--- src/rtl/booth_pkg.sv ---
// Shared types and helpers for the sequential radix-4 Booth multiplier.
package booth_pkg;

    typedef enum logic [1:0] {
        IDLE = 2'd0,
        RUN  = 2'd1,
        DONE = 2'd2
    } state_t;

    typedef struct packed {
        logic neg;
        logic two;
        logic one;
    } booth_digit_t;

    // Unsigned operands need one extra window to absorb the zero extension.
    function automatic int unsigned digit_count(input int unsigned width, input logic is_signed);
        return is_signed ? (width / 2) : (width / 2 + 1);
    endfunction

endpackage

--- src/rtl/booth_digit_enc.sv ---
// Radix-4 Booth recoder: one overlapping 3-bit multiplier window to {neg, two, one}.
module booth_digit_enc
    import booth_pkg::*;
(
    input  logic [2:0]   win,
    output booth_digit_t dig
);

    always_comb begin
        dig     = '0;
        dig.one = win[1] ^ win[0];
        dig.two = (win[2] & ~win[1] & ~win[0]) | (~win[2] & win[1] & win[0]);
        dig.neg = win[2] & ~(win[1] & win[0]);
    end

endmodule

--- src/rtl/booth_mult_seq.sv ---
// Iterative radix-4 Booth multiplier, one digit per clock, valid/ready on both sides.
module booth_mult_seq
    import booth_pkg::*;
#(
    parameter int unsigned WIDTH = 16
) (
    input  logic               clk,
    input  logic               rst,
    input  logic               in_valid,
    output logic               in_ready,
    input  logic               is_signed,
    input  logic [WIDTH-1:0]   a,
    input  logic [WIDTH-1:0]   b,
    output logic               out_valid,
    input  logic               out_ready,
    output logic [2*WIDTH-1:0] p,
    output logic               busy
);

    localparam int unsigned PW = 2 * WIDTH;
    localparam int unsigned MW = WIDTH + 3;
    localparam int unsigned CW = $clog2(WIDTH / 2 + 1);

    state_t          state;
    logic [PW-1:0]   mcand;
    logic [MW-1:0]   mplier;
    logic [PW-1:0]   acc;
    logic [CW-1:0]   cnt;
    logic [PW-1:0]   p_q;
    logic            out_valid_q;

    booth_digit_t    dig;
    logic [PW-1:0]   mag;
    logic [PW-1:0]   pp;
    logic [PW-1:0]   acc_sum;
    logic            ext;

    booth_digit_enc u_enc (
        .win (mplier[2:0]),
        .dig (dig)
    );

    always_comb begin
        mag     = '0;
        if (dig.two)
            mag = mcand << 1;
        else if (dig.one)
            mag = mcand;
        pp      = dig.neg ? (~mag + PW'(1)) : mag;
        acc_sum = acc + pp;
        ext     = is_signed & b[WIDTH-1];
    end

    always_ff @(posedge clk) begin
        if (rst) begin
            state       <= IDLE;
            mcand       <= '0;
            mplier      <= '0;
            acc         <= '0;
            cnt         <= '0;
            p_q         <= '0;
            out_valid_q <= 1'b0;
        end else begin
            case (state)
                IDLE: begin
                    if (in_valid) begin
                        mcand  <= is_signed ? {{WIDTH{a[WIDTH-1]}}, a} : {{WIDTH{1'b0}}, a};
                        mplier <= {ext, ext, b, 1'b0};
                        acc    <= '0;
                        cnt    <= CW'(digit_count(WIDTH, is_signed) - 1);
                        state  <= RUN;
                    end
                end
                RUN: begin
                    acc    <= acc_sum;
                    mcand  <= mcand << 2;
                    mplier <= mplier >> 2;
                    cnt    <= cnt - CW'(1);
                    if (cnt == '0) begin
                        p_q         <= acc_sum;
                        out_valid_q <= 1'b1;
                        state       <= DONE;
                    end
                end
                DONE: begin
                    if (out_ready) begin
                        out_valid_q <= 1'b0;
                        state       <= IDLE;
                    end
                end
                default: state <= IDLE;
            endcase
        end
    end

    assign in_ready  = (state == IDLE);
    assign busy      = (state == RUN);
    assign out_valid = out_valid_q;
    assign p         = p_q;

endmodule

--- config.mk ---
export PLATFORM = ihp-sg13g2
export DESIGN_NAME = booth_mult_seq
export DESIGN_NICKNAME = d
export VERILOG_FILES = /design/src/rtl/booth_pkg.sv /design/src/rtl/booth_digit_enc.sv /design/src/rtl/booth_mult_seq.sv
export SDC_FILE = /design/constraint.sdc
export NUM_CORES = 1
export LEC_CHECK = 0
export ABC_AREA = 1
export BUFFER_PORTS_ARGS = -buffer_cell sg13g2_buf_2
export CORE_MARGIN = 24
export CORE_UTILIZATION = 45
export CTS_BUF_LIST = sg13g2_buf_8 sg13g2_buf_16
export DETAILED_ROUTE_END_ITERATION = 8
export GPL_TIMING_DRIVEN = 0
export PLACE_DENSITY = 0.72
export SLEW_MARGIN = 40
export SYNTH_ARGS = -nofsm -noshare
export SYNTH_HDL_FRONTEND = slang
export SYNTH_HIERARCHICAL = 1
export SYNTH_SLANG_ARGS = --single-unit
--- constraint.sdc ---
create_clock -name clk -period 5.2 [get_ports clk]
set_input_delay 0.26 -clock clk [delete_from_list [all_inputs] [get_ports clk]]
set_output_delay 0.26 -clock clk [all_outputs]
set_load 0.05 [all_outputs]
==> impl.org, run 1 <==
** Outcome
- The flow ran to the end, but the final reports show violations.
- Violated checks :: fanout limit

** Worst hold path
- Hold crit path type :: input pin to flip-flop

** Placement
- Buffers placed on the I/O ports in this run total 70.
- The congestion estimate from routability-driven global placement came to 0.513.
- Summing all placed instances gives a cell area of 15100 µm².
- The HPWL after detailed placement is 22800 µm.

** Cells and area
- 0 antenna diodes ended up in the layout.
- In the final layout, the share of cells above drive strength 1 is 0.138.
- Area grow syn2layout :: 25.7%
- Post-layout instance area :: 16600 µm²
- Net count of the finished layout :: 1256

** Die
- Total core area :: 28500 µm²
- 72 I/O pins were placed.
- Cell Rows :: 44
- The floorplan step defined a die boundary enclosing 48200 µm².
- Initial core utilization :: 0.465
- Chip height :: 220 µm
- The flow inserted 0 tap cells.
- The floorplan step set the die width to 220 µm.

** Clock network
- PostCTS Resize Cnt :: 0
- Clock buffer count from CTS :: 49
- The clock reaches the later pin of the worst-skew pair after 0.37 ns.
- Reg clk slew, reported paths :: 0.02 ns
- TritonCTS built the clock tree.
- In this run the deepest clock path goes through 3 buffers.
- The number of setup buffers added after CTS is 0.
- Cell chosen for the clock root :: sg13g2_buf_8
- The number of hold buffers added after CTS was 0.
- CTS saw 121 sinks.
- Number of levels the H-tree was split into :: 5

** Power
- Combinational power share :: 0.344
- Switching share of power :: 0.332
- Share of total power in sequential cells :: 0.379
- Internal power comes to 3080 µW.
- The share of total power dissipated in the clock network is 0.277.
- Power per Cell Area :: 277 nW/µm²
- Summed over all cells, the static leakage comes to 0.828 µW.
- Switch Pwr :: 1540 µW
- Peak ir drop on the vdd network :: 0.00691 V

** STA
- Pins over their fanout limit :: 1
- Setup total negative slack :: 0 ns
- Post-route minimum period :: 3.76 ns
- Final setup vio count :: 0
- Part of the cycle the worst path needs :: 0.722
- Worst slew margin relative to its limit :: 0.878
- Worst Skew :: 0.00530 ns
- Static timing analysis puts the maximum clock frequency at 266 MHz.
- Number of max-slew violations in the final report :: 0
- Setup repair after global routing missed its margin :: false
- The total count of hold-check failures in the final report is 0.
- For the pin with the worst max-slew slack, the measured transition is 0.307 ns.

** Setup path
- STA classifies the critical path startpoint as a flip-flop.
- R2R Path Start :: mplier[2]$_SDFFE_PP0P_
- Data on the critical path arrives at its endpoint at 3.99 ns.
- In this run the worst setup path begins at mplier[2]$_SDFFE_PP0P_.
- The critical path is of the flip-flop to flip-flop type.
- Counting stages on the worst path, the most repeated cell is sg13g2_nand2_1.
- The largest individual stage delay along the critical path comes from the cell sg13g2_dfrbpq_1.
- Endpoint of the worst-slack reg-to-reg timing path :: p[31]$_SDFFE_PP0P_
- On the worst path, the slowest cell contributes a delay of 0.24 ns.
- Counting cells, the worst reg-to-reg path comes to 45.
- Register-to-register path setup slack :: 1.44 ns
- Max Fanout on Critical Path :: 8
- At the worst endpoint, the required time is 5.44 ns.
- End of the critical path :: p[31]$_SDFFE_PP0P_
- The worst setup path is captured at a flip-flop.

** Logic synthesis
- After synthesis, the netlist uses 32 different library cells.
- Biggest area contributors in the synthesized netlist :: sg13g2_dfrbpq_1 (45%), sg13g2_nand2_1 (9.0%), sg13g2_a21oi_1 (6.4%)
- Syn avg cell area :: 14.3 µm²
- Ys Warns :: 4
- Synth Instances :: 929
- The share of synthesized area in the top cell type comes to 0.448.
- Most instantiated flip-flop cell in the synthesis netlist :: sg13g2_dfrbpq_1
- The biggest area contributor in the post-synthesis netlist is sg13g2_dfrbpq_1.
- Post-synthesis instance area :: 13200 µm²
- For this run, the register share of the synthesized area comes to 0.448.
- Synthesis inferred 121 register bits.

** Global routing
- Total global routing track utilization :: 0.0812
- Maximum number of pins on one net before global-route repair :: 17
- Total global routing overflow :: 0
- The via count of the first global-routing pass was 6797.
- The number of antenna violations at the first check in global routing is 0.
- First-pass GRT wire length :: 44800 µm

** Drt
- Drc violations :: 0
- The count of nets left with antenna violations once routing finished came out at 0.
- Vias/cell :: 5.55
- The routed design uses 12500 µm of Metal3 wire.
- Summed over all layers, the routed wires come to 28900 µm.
- Metal2 wire length :: 15500 µm
- Before antenna repair, the detailed router went through 4 iterations.
- Highest signal layer in the routed design :: Metal5
- After the first detailed-routing iteration, the DRC count stood at 376.
- Wire segments on Metal4 add up to 849 µm in the final route.
- The routed layout has 6794 vias.
- Average wire length per cell after detail routing :: 23.6 µm

** Run
- Max-cap violations in this run came to 0.
cell usage in the layout, fill, tap and decap left out, types with 29 or more instances in the layout:
cell,count
sg13g2_nand2_1,164
sg13g2_dfrbpq_1,121
sg13g2_tiehi,121
sg13g2_nor2_1,94
sg13g2_buf_1,94
sg13g2_a21oi_1,94
sg13g2_buf_2,74
sg13g2_inv_1,69
sg13g2_o21ai_1,57
sg13g2_a22oi_1,39
sg13g2_buf_8,34
sg13g2_a221oi_1,33
sg13g2_xor2_1,32
sg13g2_nand2b_1,29
per-layer routing:
| metal | vias up | global-route usage |
|---|---|---|
| Metal1 | 3663 | - |
| Metal2 | 2988 | 0.205 |
| Metal4 | 4 | 0.000639 |
| Metal3 | 139 | 0.127 |
| Metal5 | - | 0 |
power groups by stage:
| stage | Clock, µW | Combinational, µW | Sequential [µW] |
|---|---|---|---|
| 6_report | 1280 | 1590 | 1750 |
| 2_1_floorplan | 0 | 944 | 1910 |
| 5_1_grt | 1340 | 1750 | 1770 |
| 3_5_place_dp | 0 | 1580 | 1760 |
| 4_1_cts | 1290 | 1590 | 1750 |
| 3_3_place_gp | 0 | 1480 | 1750 |
worst min path at each step:
stage / from / end / slack [ns] / depth (start not counted)
2_1_floorplan: mplier[17]$_SDFFE_PP0P_ / mplier[17]$_SDFFE_PP0P_ / 0.27 / 2
3_3_place_gp: p[0]$_SDFFE_PP0P_ / p[0]$_SDFFE_PP0P_ / 0.28 / 2
3_5_place_dp: p[0]$_SDFFE_PP0P_ / p[0]$_SDFFE_PP0P_ / 0.28 / 2
4_1_cts: out_ready / out_valid$_SDFFE_PP0P_ / 0.02 / 2
5_1_grt: out_ready / out_valid$_SDFFE_PP0P_ / 0.006 / 2
6_report: out_ready / out_valid$_SDFFE_PP0P_ / 0.04 / 2
flip-flops by register name, indices dropped and copies added, names as in the netlist:
register	cells
state	2
out_valid	1
acc	32
cnt	4
mplier	18
p	32
mcand	32
synthesized netlist by cell type (all sizes together), types with 29 or more instances:
| library cell | number |
|---|---|
| nor2b | 29 |
| inv | 65 |
| buf | 52 |
| nand2 | 181 |
| a22oi | 39 |
| a21oi | 96 |
| dfrbpq | 121 |
| nor2 | 103 |
| a221oi | 33 |
| xor2 | 32 |
| o21ai | 57 |
| nand2b | 32 |
worst max-delay path, delay by kind of cell, from the launching register on:
family / cells / cell delay, ns
AO/OA/AOI/OAI: 2 / 0.23
AND/OR/NAND/NOR: 39 / 2.71
buffers and inverters: 4 / 0.42
flip-flops: 1 / 0.24
stage by stage:
| step | instances | setup WS [ns] | util | power, µW | hold WS (ns) |
|---|---|---|---|---|---|
| final | 1224 | 1.44 | 0.584 | 4620 | 0.0376 |
| after global routing | 1224 | 0.940 | 0.584 | 4860 | 0.00577 |
| after CTS | 1224 | 1.44 | 0.584 | 4630 | 0.0176 |
| after detailed placement | 1168 | 1.47 | 0.530 | 3340 | 0.283 |
| after global placement | 1119 | 1.68 | 0.517 | 3230 | 0.280 |
| after floorplan | 1049 | 2.09 | - | 2850 | 0.269 |
cells by family after synthesis:
group,after synthesis,synth area share
flops,121,0.448
xor+xnor,58,0.0636
compound gates,228,0.177
other cells,1,0.000548
buf+inv,117,0.0617
simple gates,404,0.250
layout make-up:
class,count,area (µm²)
flip-flops and latches,121,5930
multi-input cells,690,6490
fillers,1591,11900
inverters,65,370
tie cells,121,878
plain buffers,52,446
clock buffers,49,1500
clock inverters,7,38.1
repair buffers,119,991
Note: power is estimated with default switching activity, not from simulation.
==> run 2: changes to the inputs <==
Settings changed: PLACE_DENSITY 0.72 to 0.75.
Clock period 5.2 ns to 3.43 ns, I/O delays scaled along.
==> impl.org, run 2 (synthesis results as in run 1) <==
** STA
- The count of endpoints failing setup in the final report is 18 (was 0).
- Hold Violations, Final :: 0 (unchanged)
- The max-fanout violation count came to 1 (unchanged).
- The tightest slew margin relative to the limit came to 0.878 (about the same).
- Setup repair after global routing missed its margin: true (was false).
- The total count of max-transition violations in the final report was 0 (unchanged).
- The setup slack of the critical path after layout came to -0.274 ns (was 1.44 ns).
- Transition time at the pin with the least slew margin :: 0.306 ns (was 0.307 ns)
- The portion of the clock cycle consumed by the worst path in the final layout was 1.08 (was 0.722).
- Fmax :: 270 MHz (was 266 MHz)
- The worst clock skew was 0.0124 ns (was 0.00530 ns).
- Post-route minimum period :: 3.70 ns (was 3.76 ns)

** Drt
- Vias/cell :: 5.77 (was 5.55)
- Average wire length per cell after detail routing :: 24.4 µm (was 23.6 µm)
- The routed wire length was 33000 µm (was 28900 µm).
- The DRC violations left was 0 (unchanged).
- The number of iterations in the first detailed-routing pass was 5 (was 4).
- The number of DRC markers after the initial detailed-route iteration is 475 (was 376).
- The number of vias in the routed layout is 7806 (was 6794).
- The number of nets with antenna violations after routing was 0 (unchanged).

** Cells and area
- The final cell count without fillers came to 1354 (was 1224).
- Inserted Diodes :: 0 (unchanged)
- Leading cell types in the layout, fill and taps excluded :: sg13g2_buf_1 (206), sg13g2_tiehi (121), sg13g2_dfrbpq_1 (118), sg13g2_nand2_1 (114), sg13g2_a21oi_1 (82) (was sg13g2_nand2_1 (164), sg13g2_dfrbpq_1 (121), sg13g2_tiehi (121))
- Most common cell after layout, fill and taps aside :: sg13g2_buf_1 (was sg13g2_nand2_1)
- Fraction of final layout cells with drive strength greater than 1 :: 0.198 (was 0.138)
- Area grow syn2layout :: 36.4% (was 25.7%)
- The final core utilization is 0.634 (was 0.584).
- Net count of the finished layout :: 1386 (was 1256)
- The post-layout instance area is 18100 µm² (was 16600 µm²).

** Outcome
- Outcome :: finished, violations left (unchanged)
- Violated checks :: fanout limit, setup timing (was fanout limit)

** Placement
- Cell count after placement :: 1168 (unchanged)
- Post-Place Worst Slack :: -0.349 ns (was 1.47 ns)
- Global placement routability congestion :: 0.506 (was 0.513)
- The area of placed instances is 15100 µm² (unchanged).
- The post-detailed-placement half-perimeter wirelength was 22900 µm (was 22800 µm).
- The number of buffers added on ports was 70 (unchanged).

** Setup path
- The reg-to-reg endpoint is acc[28]$_SDFFE_PP0P_ (was p[31]$_SDFFE_PP0P_).
- The critical path data arrival time is 3.94 ns (was 3.99 ns).
- Slowest library cell on the worst path :: sg13g2_dfrbpq_2 (was sg13g2_dfrbpq_1)
- Endpoint type of the worst setup path :: flip-flop (unchanged)
- The cell type with the highest occurrence count on the critical path was sg13g2_nand2_2 (was sg13g2_nand2_1).
- Length in cells of the worst reg-to-reg path :: 42 (was 45)
- R2R Path Start :: mplier[2]$_SDFFE_PP0P_ (unchanged)
- The launch point of the critical path is mplier[2]$_SDFFE_PP0P_ (unchanged).
- The end point of the critical path is acc[28]$_SDFFE_PP0P_ (was p[31]$_SDFFE_PP0P_).
- Path type of the worst setup path :: flip-flop to flip-flop (unchanged)
- The cell family contributing the most delay on the critical path is simple AND/OR/NAND/NOR gates (unchanged).
- Max Fanout on Critical Path :: 4 (was 8)
- Delay of the slowest cell on the worst path :: 0.20 ns (was 0.24 ns)
- Element type at the critical path start :: flip-flop (unchanged)
- Sum of buffers and inverters on the critical path :: 5 (was 4)
- Critical path data required time :: 3.67 ns (was 5.44 ns)
- The depth of the critical timing path with buffers and inverters included was 42 (was 45).
- The setup slack of the most critical reg-to-reg path is -0.27 ns (was 1.44 ns).

** Die
- The number of rows in the core area came to 44 (unchanged).
- The initial standard-cell utilization of the core is 0.465 (unchanged).
- Total Die Area :: 48200 µm² (unchanged)
- The number of well taps was 0 (unchanged).
- Chip height :: 220 µm (unchanged)
- Total core area :: 28500 µm² (unchanged)
- Die Width :: 220 µm (unchanged)
- Number of placed I/O pins :: 72 (unchanged)

** Clock network
- Reg clk slew, reported paths :: 0.02 ns (about the same)
- The clock tree from TritonCTS is done (unchanged).
- CTS sink cnt :: 121 (unchanged)
- Clock buffer count from CTS :: 49 (unchanged)
- The count of H-tree levels built during CTS is 5 (unchanged).
- The buffer levels on the longest clock path is 3 (unchanged).
- Cell chosen for the clock root :: sg13g2_buf_8 (unchanged)
- Worst-Skew Late Latency :: 0.37 ns (about the same)

** Power
- Switching share of power :: 0.343 (was 0.332)
- Leakage power :: 0.772 µW (was 0.828 µW)
- The part of the power in the clock network was 0.263 (was 0.277).
- The switching power of the nets came to 2560 µW (was 1540 µW).
- Share of total power in sequential cells :: 0.357 (was 0.379)
- Internal power consumption :: 4890 µW (was 3080 µW)
- The part of the total power dissipated in combinational logic is 0.380 (was 0.344).
- The largest vdd supply drop was 0.0118 V (was 0.00691 V).
- Power per Cell Area :: 412 nW/µm² (was 277 nW/µm²)

** Global routing
- Vias in the first global route :: 7309 (was 6797)
- The pin count of the biggest net entering global routing was 17 (unchanged).
- Number of antenna violations at the first check in global routing :: 0 (unchanged)
- Total global routing track utilization :: 0.0888 (was 0.0812)
- First-pass GRT wire length :: 49200 µm (was 44800 µm)
- Total global routing overflow :: 0 (unchanged)

** Worst hold path
- Hold crit path type :: input pin to flip-flop (unchanged)

** Run
- Count of maximum capacitance violations :: 0 (unchanged)
## run 2: worst min-delay path by stage
stage	cells past startpoint	to	startpoint	slack (ns)
finish	3	mcand[13]$_SDFFE_PP0P_	a[13]	0.01
global route	3	mplier[11]$_SDFFE_PP0P_	b[10]	0.002
CTS	3	mcand[13]$_SDFFE_PP0P_	a[13]	0.003
detailed placement	2	p[0]$_SDFFE_PP0P_	p[0]$_SDFFE_PP0P_	0.28
global placement	2	p[0]$_SDFFE_PP0P_	p[0]$_SDFFE_PP0P_	0.28
floorplan	1	out_valid$_SDFFE_PP0P_	out_ready	0.24
## run 2: worst min-delay path: cells and delay by family
kind | cells | cell delay [ns]
buffers and inverters | 1 | 0.07
AND/OR/NAND/NOR | 2 | 0.10
## run 2: final cells by class
class                   count  area [µm²]
tie cells                 121         878
flip-flops and latches    121        5930
clock inverters             7        38.1
inverters                  65         379
clock buffers              49        1500
plain buffers              51         401
fillers                  1461       10400
multi-input cells         690        6810
repair buffers            250        2110
## run 2: timing repair
action,in CTS,in global routing
pin swaps,19,62
hold buffers,10,1
setup buffers,73,65
endpoints found under the hold margin,10,1
endpoints found under the setup margin,18,28
resized for setup,22,80
gates cloned,0,0
## run 2: power groups by stage
stage,clock network (µW),registers (µW),logic [µW]
2_1_floorplan,0,2890,1430
3_3_place_gp,0,2650,2240
3_5_place_dp,0,2670,2400
4_1_cts,1960,2650,2560
5_1_grt,2040,2690,3080
6_report,1960,2660,2830
## run 2: through the flow
step                      TNS [ns]  total power (µW)  hold WS [ns]
after floorplan                  0              4320         0.244
after global placement      -0.198              4890         0.282
after detailed placement     -2.66              5070         0.285
after CTS                        0              7180       0.00301
after global routing         -8.22              7810       0.00212
final                        -2.41              7450        0.0126
## run 2: layer usage
layer	part of all wire	track usage	up-vias	wire, µm
Metal4	0.088	0.00803	3	2890
Metal2	0.52	0.230	3481	17100
Metal1	-	-	3930	-
Metal3	0.39	0.129	392	13000
Metal5	0.00055	0	-	18
==> run 3: changes to the inputs <==
Settings changed: CORE_UTILIZATION 45 to 54, CTS_BUF_LIST sg13g2_buf_8 sg13g2_buf_16 to sg13g2_buf_16, GPL_TIMING_DRIVEN 0 to unset, PLACE_DENSITY 0.75 to 0.86.
==> impl.org, run 3 (synthesis results as in run 1) <==
** Outcome
- Outcome: finished, violations left (unchanged).
- Violated checks :: fanout limit, setup timing (unchanged)

** Drt
- The routed wire length is 32700 µm (was 33000 µm).
- The post-detailed-route via-to-cell ratio is 6.15 (was 5.77).
- Antenna Violating Nets Remaining :: 0 (unchanged)
- Average wire length per cell after detail routing :: 25.4 µm (was 24.4 µm)
- First-iteration detailed-routing DRC count :: 706 (was 475)
- TritonRoute pass-1 iters :: 5 (unchanged)
- The DRC violations left is 0 (unchanged).
- Total number of vias :: 7897 (was 7806)

** Die
- The number of well taps came to 0 (unchanged).
- The x dimension of the die is 205 µm (was 220 µm).
- Chip height :: 205 µm (was 220 µm)
- Number of placed I/O pins :: 72 (unchanged)
- The core footprint is 23700 µm² (was 28500 µm²).
- The initial standard-cell utilization of the core was 0.560 (was 0.465).
- The number of rows in the core area was 40 (was 44).
- Total Die Area :: 41900 µm² (was 48200 µm²)

** Setup path
- The setup slack of the most critical reg-to-reg path came to -0.54 ns (was -0.27 ns).
- Max Fanout on Critical Path :: 7 (was 4)
- The slowest cell on the critical path is sg13g2_dfrbpq_2 (unchanged).
- Element type at the critical path start :: flip-flop (unchanged)
- The critical path data arrival time came to 4.13 ns (was 3.94 ns).
- Critical path data required time :: 3.58 ns (was 3.67 ns)
- Endpoint type of the worst setup path :: flip-flop (unchanged)
- Path type of the worst setup path :: flip-flop to flip-flop (unchanged)
- The cell family contributing the most delay on the critical path is simple AND/OR/NAND/NOR gates (unchanged).
- The worst stage delay on the critical path is 0.19 ns (was 0.20 ns).
- Sum of buffers and inverters on the critical path :: 2 (was 5)

** Cells and area
- The share of cells above drive strength 1 came to 0.187 (was 0.198).
- Post-layout instance area :: 18000 µm² (was 18100 µm²)
- Inserted Diodes :: 0 (unchanged)
- The most common cell after layout, fill and taps aside was sg13g2_buf_1 (unchanged).
- Leading cell types in the layout, fill and taps excluded: sg13g2_buf_1 (156), sg13g2_nand2_1 (123), sg13g2_tiehi (121), sg13g2_dfrbpq_1 (118), sg13g2_a21oi_1 (84) (was sg13g2_buf_1 (206), sg13g2_tiehi (121), sg13g2_dfrbpq_1 (118), sg13g2_nand2_1 (114), sg13g2_a21oi_1 (82)).
- The layout net count was 1317 (was 1386).
- The area growth from synthesis to layout came to 36.3% (was 36.4%).

** Placement
- The area of placed instances came to 14800 µm² (was 15100 µm²).
- The final weighted congestion of routability-driven global placement is 0.509 (was 0.506).
- I/O Buffers :: 71 (was 70)
- DP HPWL :: 19500 µm (was 22900 µm)
- Post-Place Worst Slack :: -0.109 ns (was -0.349 ns)

** Worst hold path
- The path class of the lowest-slack min-delay path was input pin to flip-flop (unchanged).

** Clock network
- The buffer cell driving the clock tree root was sg13g2_buf_16 (was sg13g2_buf_8).
- The clock net sink count came to 121 (unchanged).
- The latest clock arrival within the worst-skew pair is 0.29 ns (was 0.37 ns).
- Clock buffer count from CTS :: 49 (unchanged)
- Maximum clock path buffer count :: 3 (unchanged)
- The count of H-tree levels built during CTS is 5 (unchanged).
- The clock transition at the registers of the reported paths was 0.02 ns (about the same).
- Clock tree from TritonCTS :: done (unchanged)

** STA
- The tightest slew margin relative to the limit came to 0.848 (was 0.878).
- Hold Violations, Final :: 0 (unchanged)
- Final Hold Slack :: 0.0371 ns (was 0.0126 ns)
- Fmax :: 252 MHz (was 270 MHz)
- Number of max-slew violations in the final report :: 0 (unchanged)
- Worst Skew :: 0.00870 ns (was 0.0124 ns)
- Final setup vio count :: 20 (was 18)
- The setup slack of the critical path after layout came to -0.545 ns (was -0.274 ns).
- Transition time at the pin with the least slew margin :: 0.382 ns (was 0.306 ns)
- The max-fanout violation count came to 1 (unchanged).
- Setup repair after global routing missed its margin: true (unchanged).
- The time the final worst path needs with I/O delays and setup is 3.97 ns (was 3.70 ns).
- Part of the cycle the worst path needs :: 1.16 (was 1.08)

** Run
- Count of maximum capacitance violations :: 0 (unchanged)

** Global routing
- The global router's overall resource usage came to 0.0934 (was 0.0888).
- The via count of the first global-routing pass came to 7187 (was 7309).
- The number of antenna violations at the first check in global routing was 0 (unchanged).
- The global-route wire length before repair came to 46300 µm (was 49200 µm).
- The pin count of the biggest net entering global routing came to 17 (unchanged).
- The final global-route overflow total was 0 (unchanged).

** Power
- Power per Cell Area :: 449 nW/µm² (was 412 nW/µm²)
- The leakage power of the design was 0.515 µW (was 0.772 µW).
- The largest vdd supply drop came to 0.00634 V (was 0.0118 V).
## run 3: changes by cell type in the layout (fill, tap and decap cells not counted), sizes merged
cell	before	now
buf	339	281
dlygate4sd3	11	0
## run 3: cell type report
| class | count | area (µm²) |
|---|---|---|
| Timing Repair Buffer | 232 | 1850 |
| Tie cell | 121 | 878 |
| Inverter | 65 | 374 |
| Sequential cell | 121 | 5930 |
| Clock buffer | 49 | 2220 |
| Clock inverter | 7 | 38.1 |
| Fill cell | 912 | 5610 |
| Multi-Input combinational cell | 690 | 6750 |
## run 3: what timing repair did
| item | CTS | global route |
|---|---|---|
| pin swaps | 19 | 58 |
| hold buffers | 0 | 0 |
| resized for setup | 18 | 59 |
| endpoints found under the setup margin | 14 | 25 |
| setup buffers | 40 | 57 |
## run 3: power breakdown
| group | switching [µW] | internal, µW | total (µW) |
|---|---|---|---|
| logic | 1770 | 918 | 2690 |
| clock network | 670 | 2070 | 2740 |
| registers | 192 | 2480 | 2670 |
| total | 2630 | 5470 | 8100 |
## run 3: path summary, 6_finish.rpt
| check | depth (start not counted) | endpoint | from |
|---|---|---|---|
| worst max-delay path | 35 | acc[28]$_SDFFE_PP0P_ | mplier[2]$_SDFFE_PP0P_ |
| worst min-delay path | 2 | out_valid$_SDFFE_PP0P_ | out_ready |
| worst max register to register | 35 | acc[28]$_SDFFE_PP0P_ | mplier[2]$_SDFFE_PP0P_ |
| worst min register to register | 2 | mplier[6]$_SDFFE_PP0P_ | mplier[6]$_SDFFE_PP0P_ |
## run 3: per-stage QoR
stage          total power (µW)  setup TNS, ns  instances  utilization
2_1_floorplan              4320              0       1049            -
3_3_place_gp               4820              0       1141        0.627
3_5_place_dp               4890         -0.531       1141        0.627
4_1_cts                    7770        -0.0689       1236        0.737
5_1_grt                    8450         -11.30       1285        0.763
6_report                   8100          -6.71       1285        0.763
## run 3: worst register-to-register path: cells and delay by family (launching register included)
family | cells | stage delay [ns]
and+or+nand+nor | 27 | 2.59
DFF | 1 | 0.19
buffers and inverters | 2 | 0.16
AOI/OAI and AO/OA | 4 | 0.58
xor gates and xnor gates | 2 | 0.32
## run 3: layer usage
layer	GRT usage	part of all wire	up-vias	routed length, µm
Metal3	0.131	0.37	508	12200
Metal5	0	0	-	0
Metal2	0.248	0.53	3589	17200
Metal1	-	-	3800	-
Metal4	0.00934	0.099	0	3240
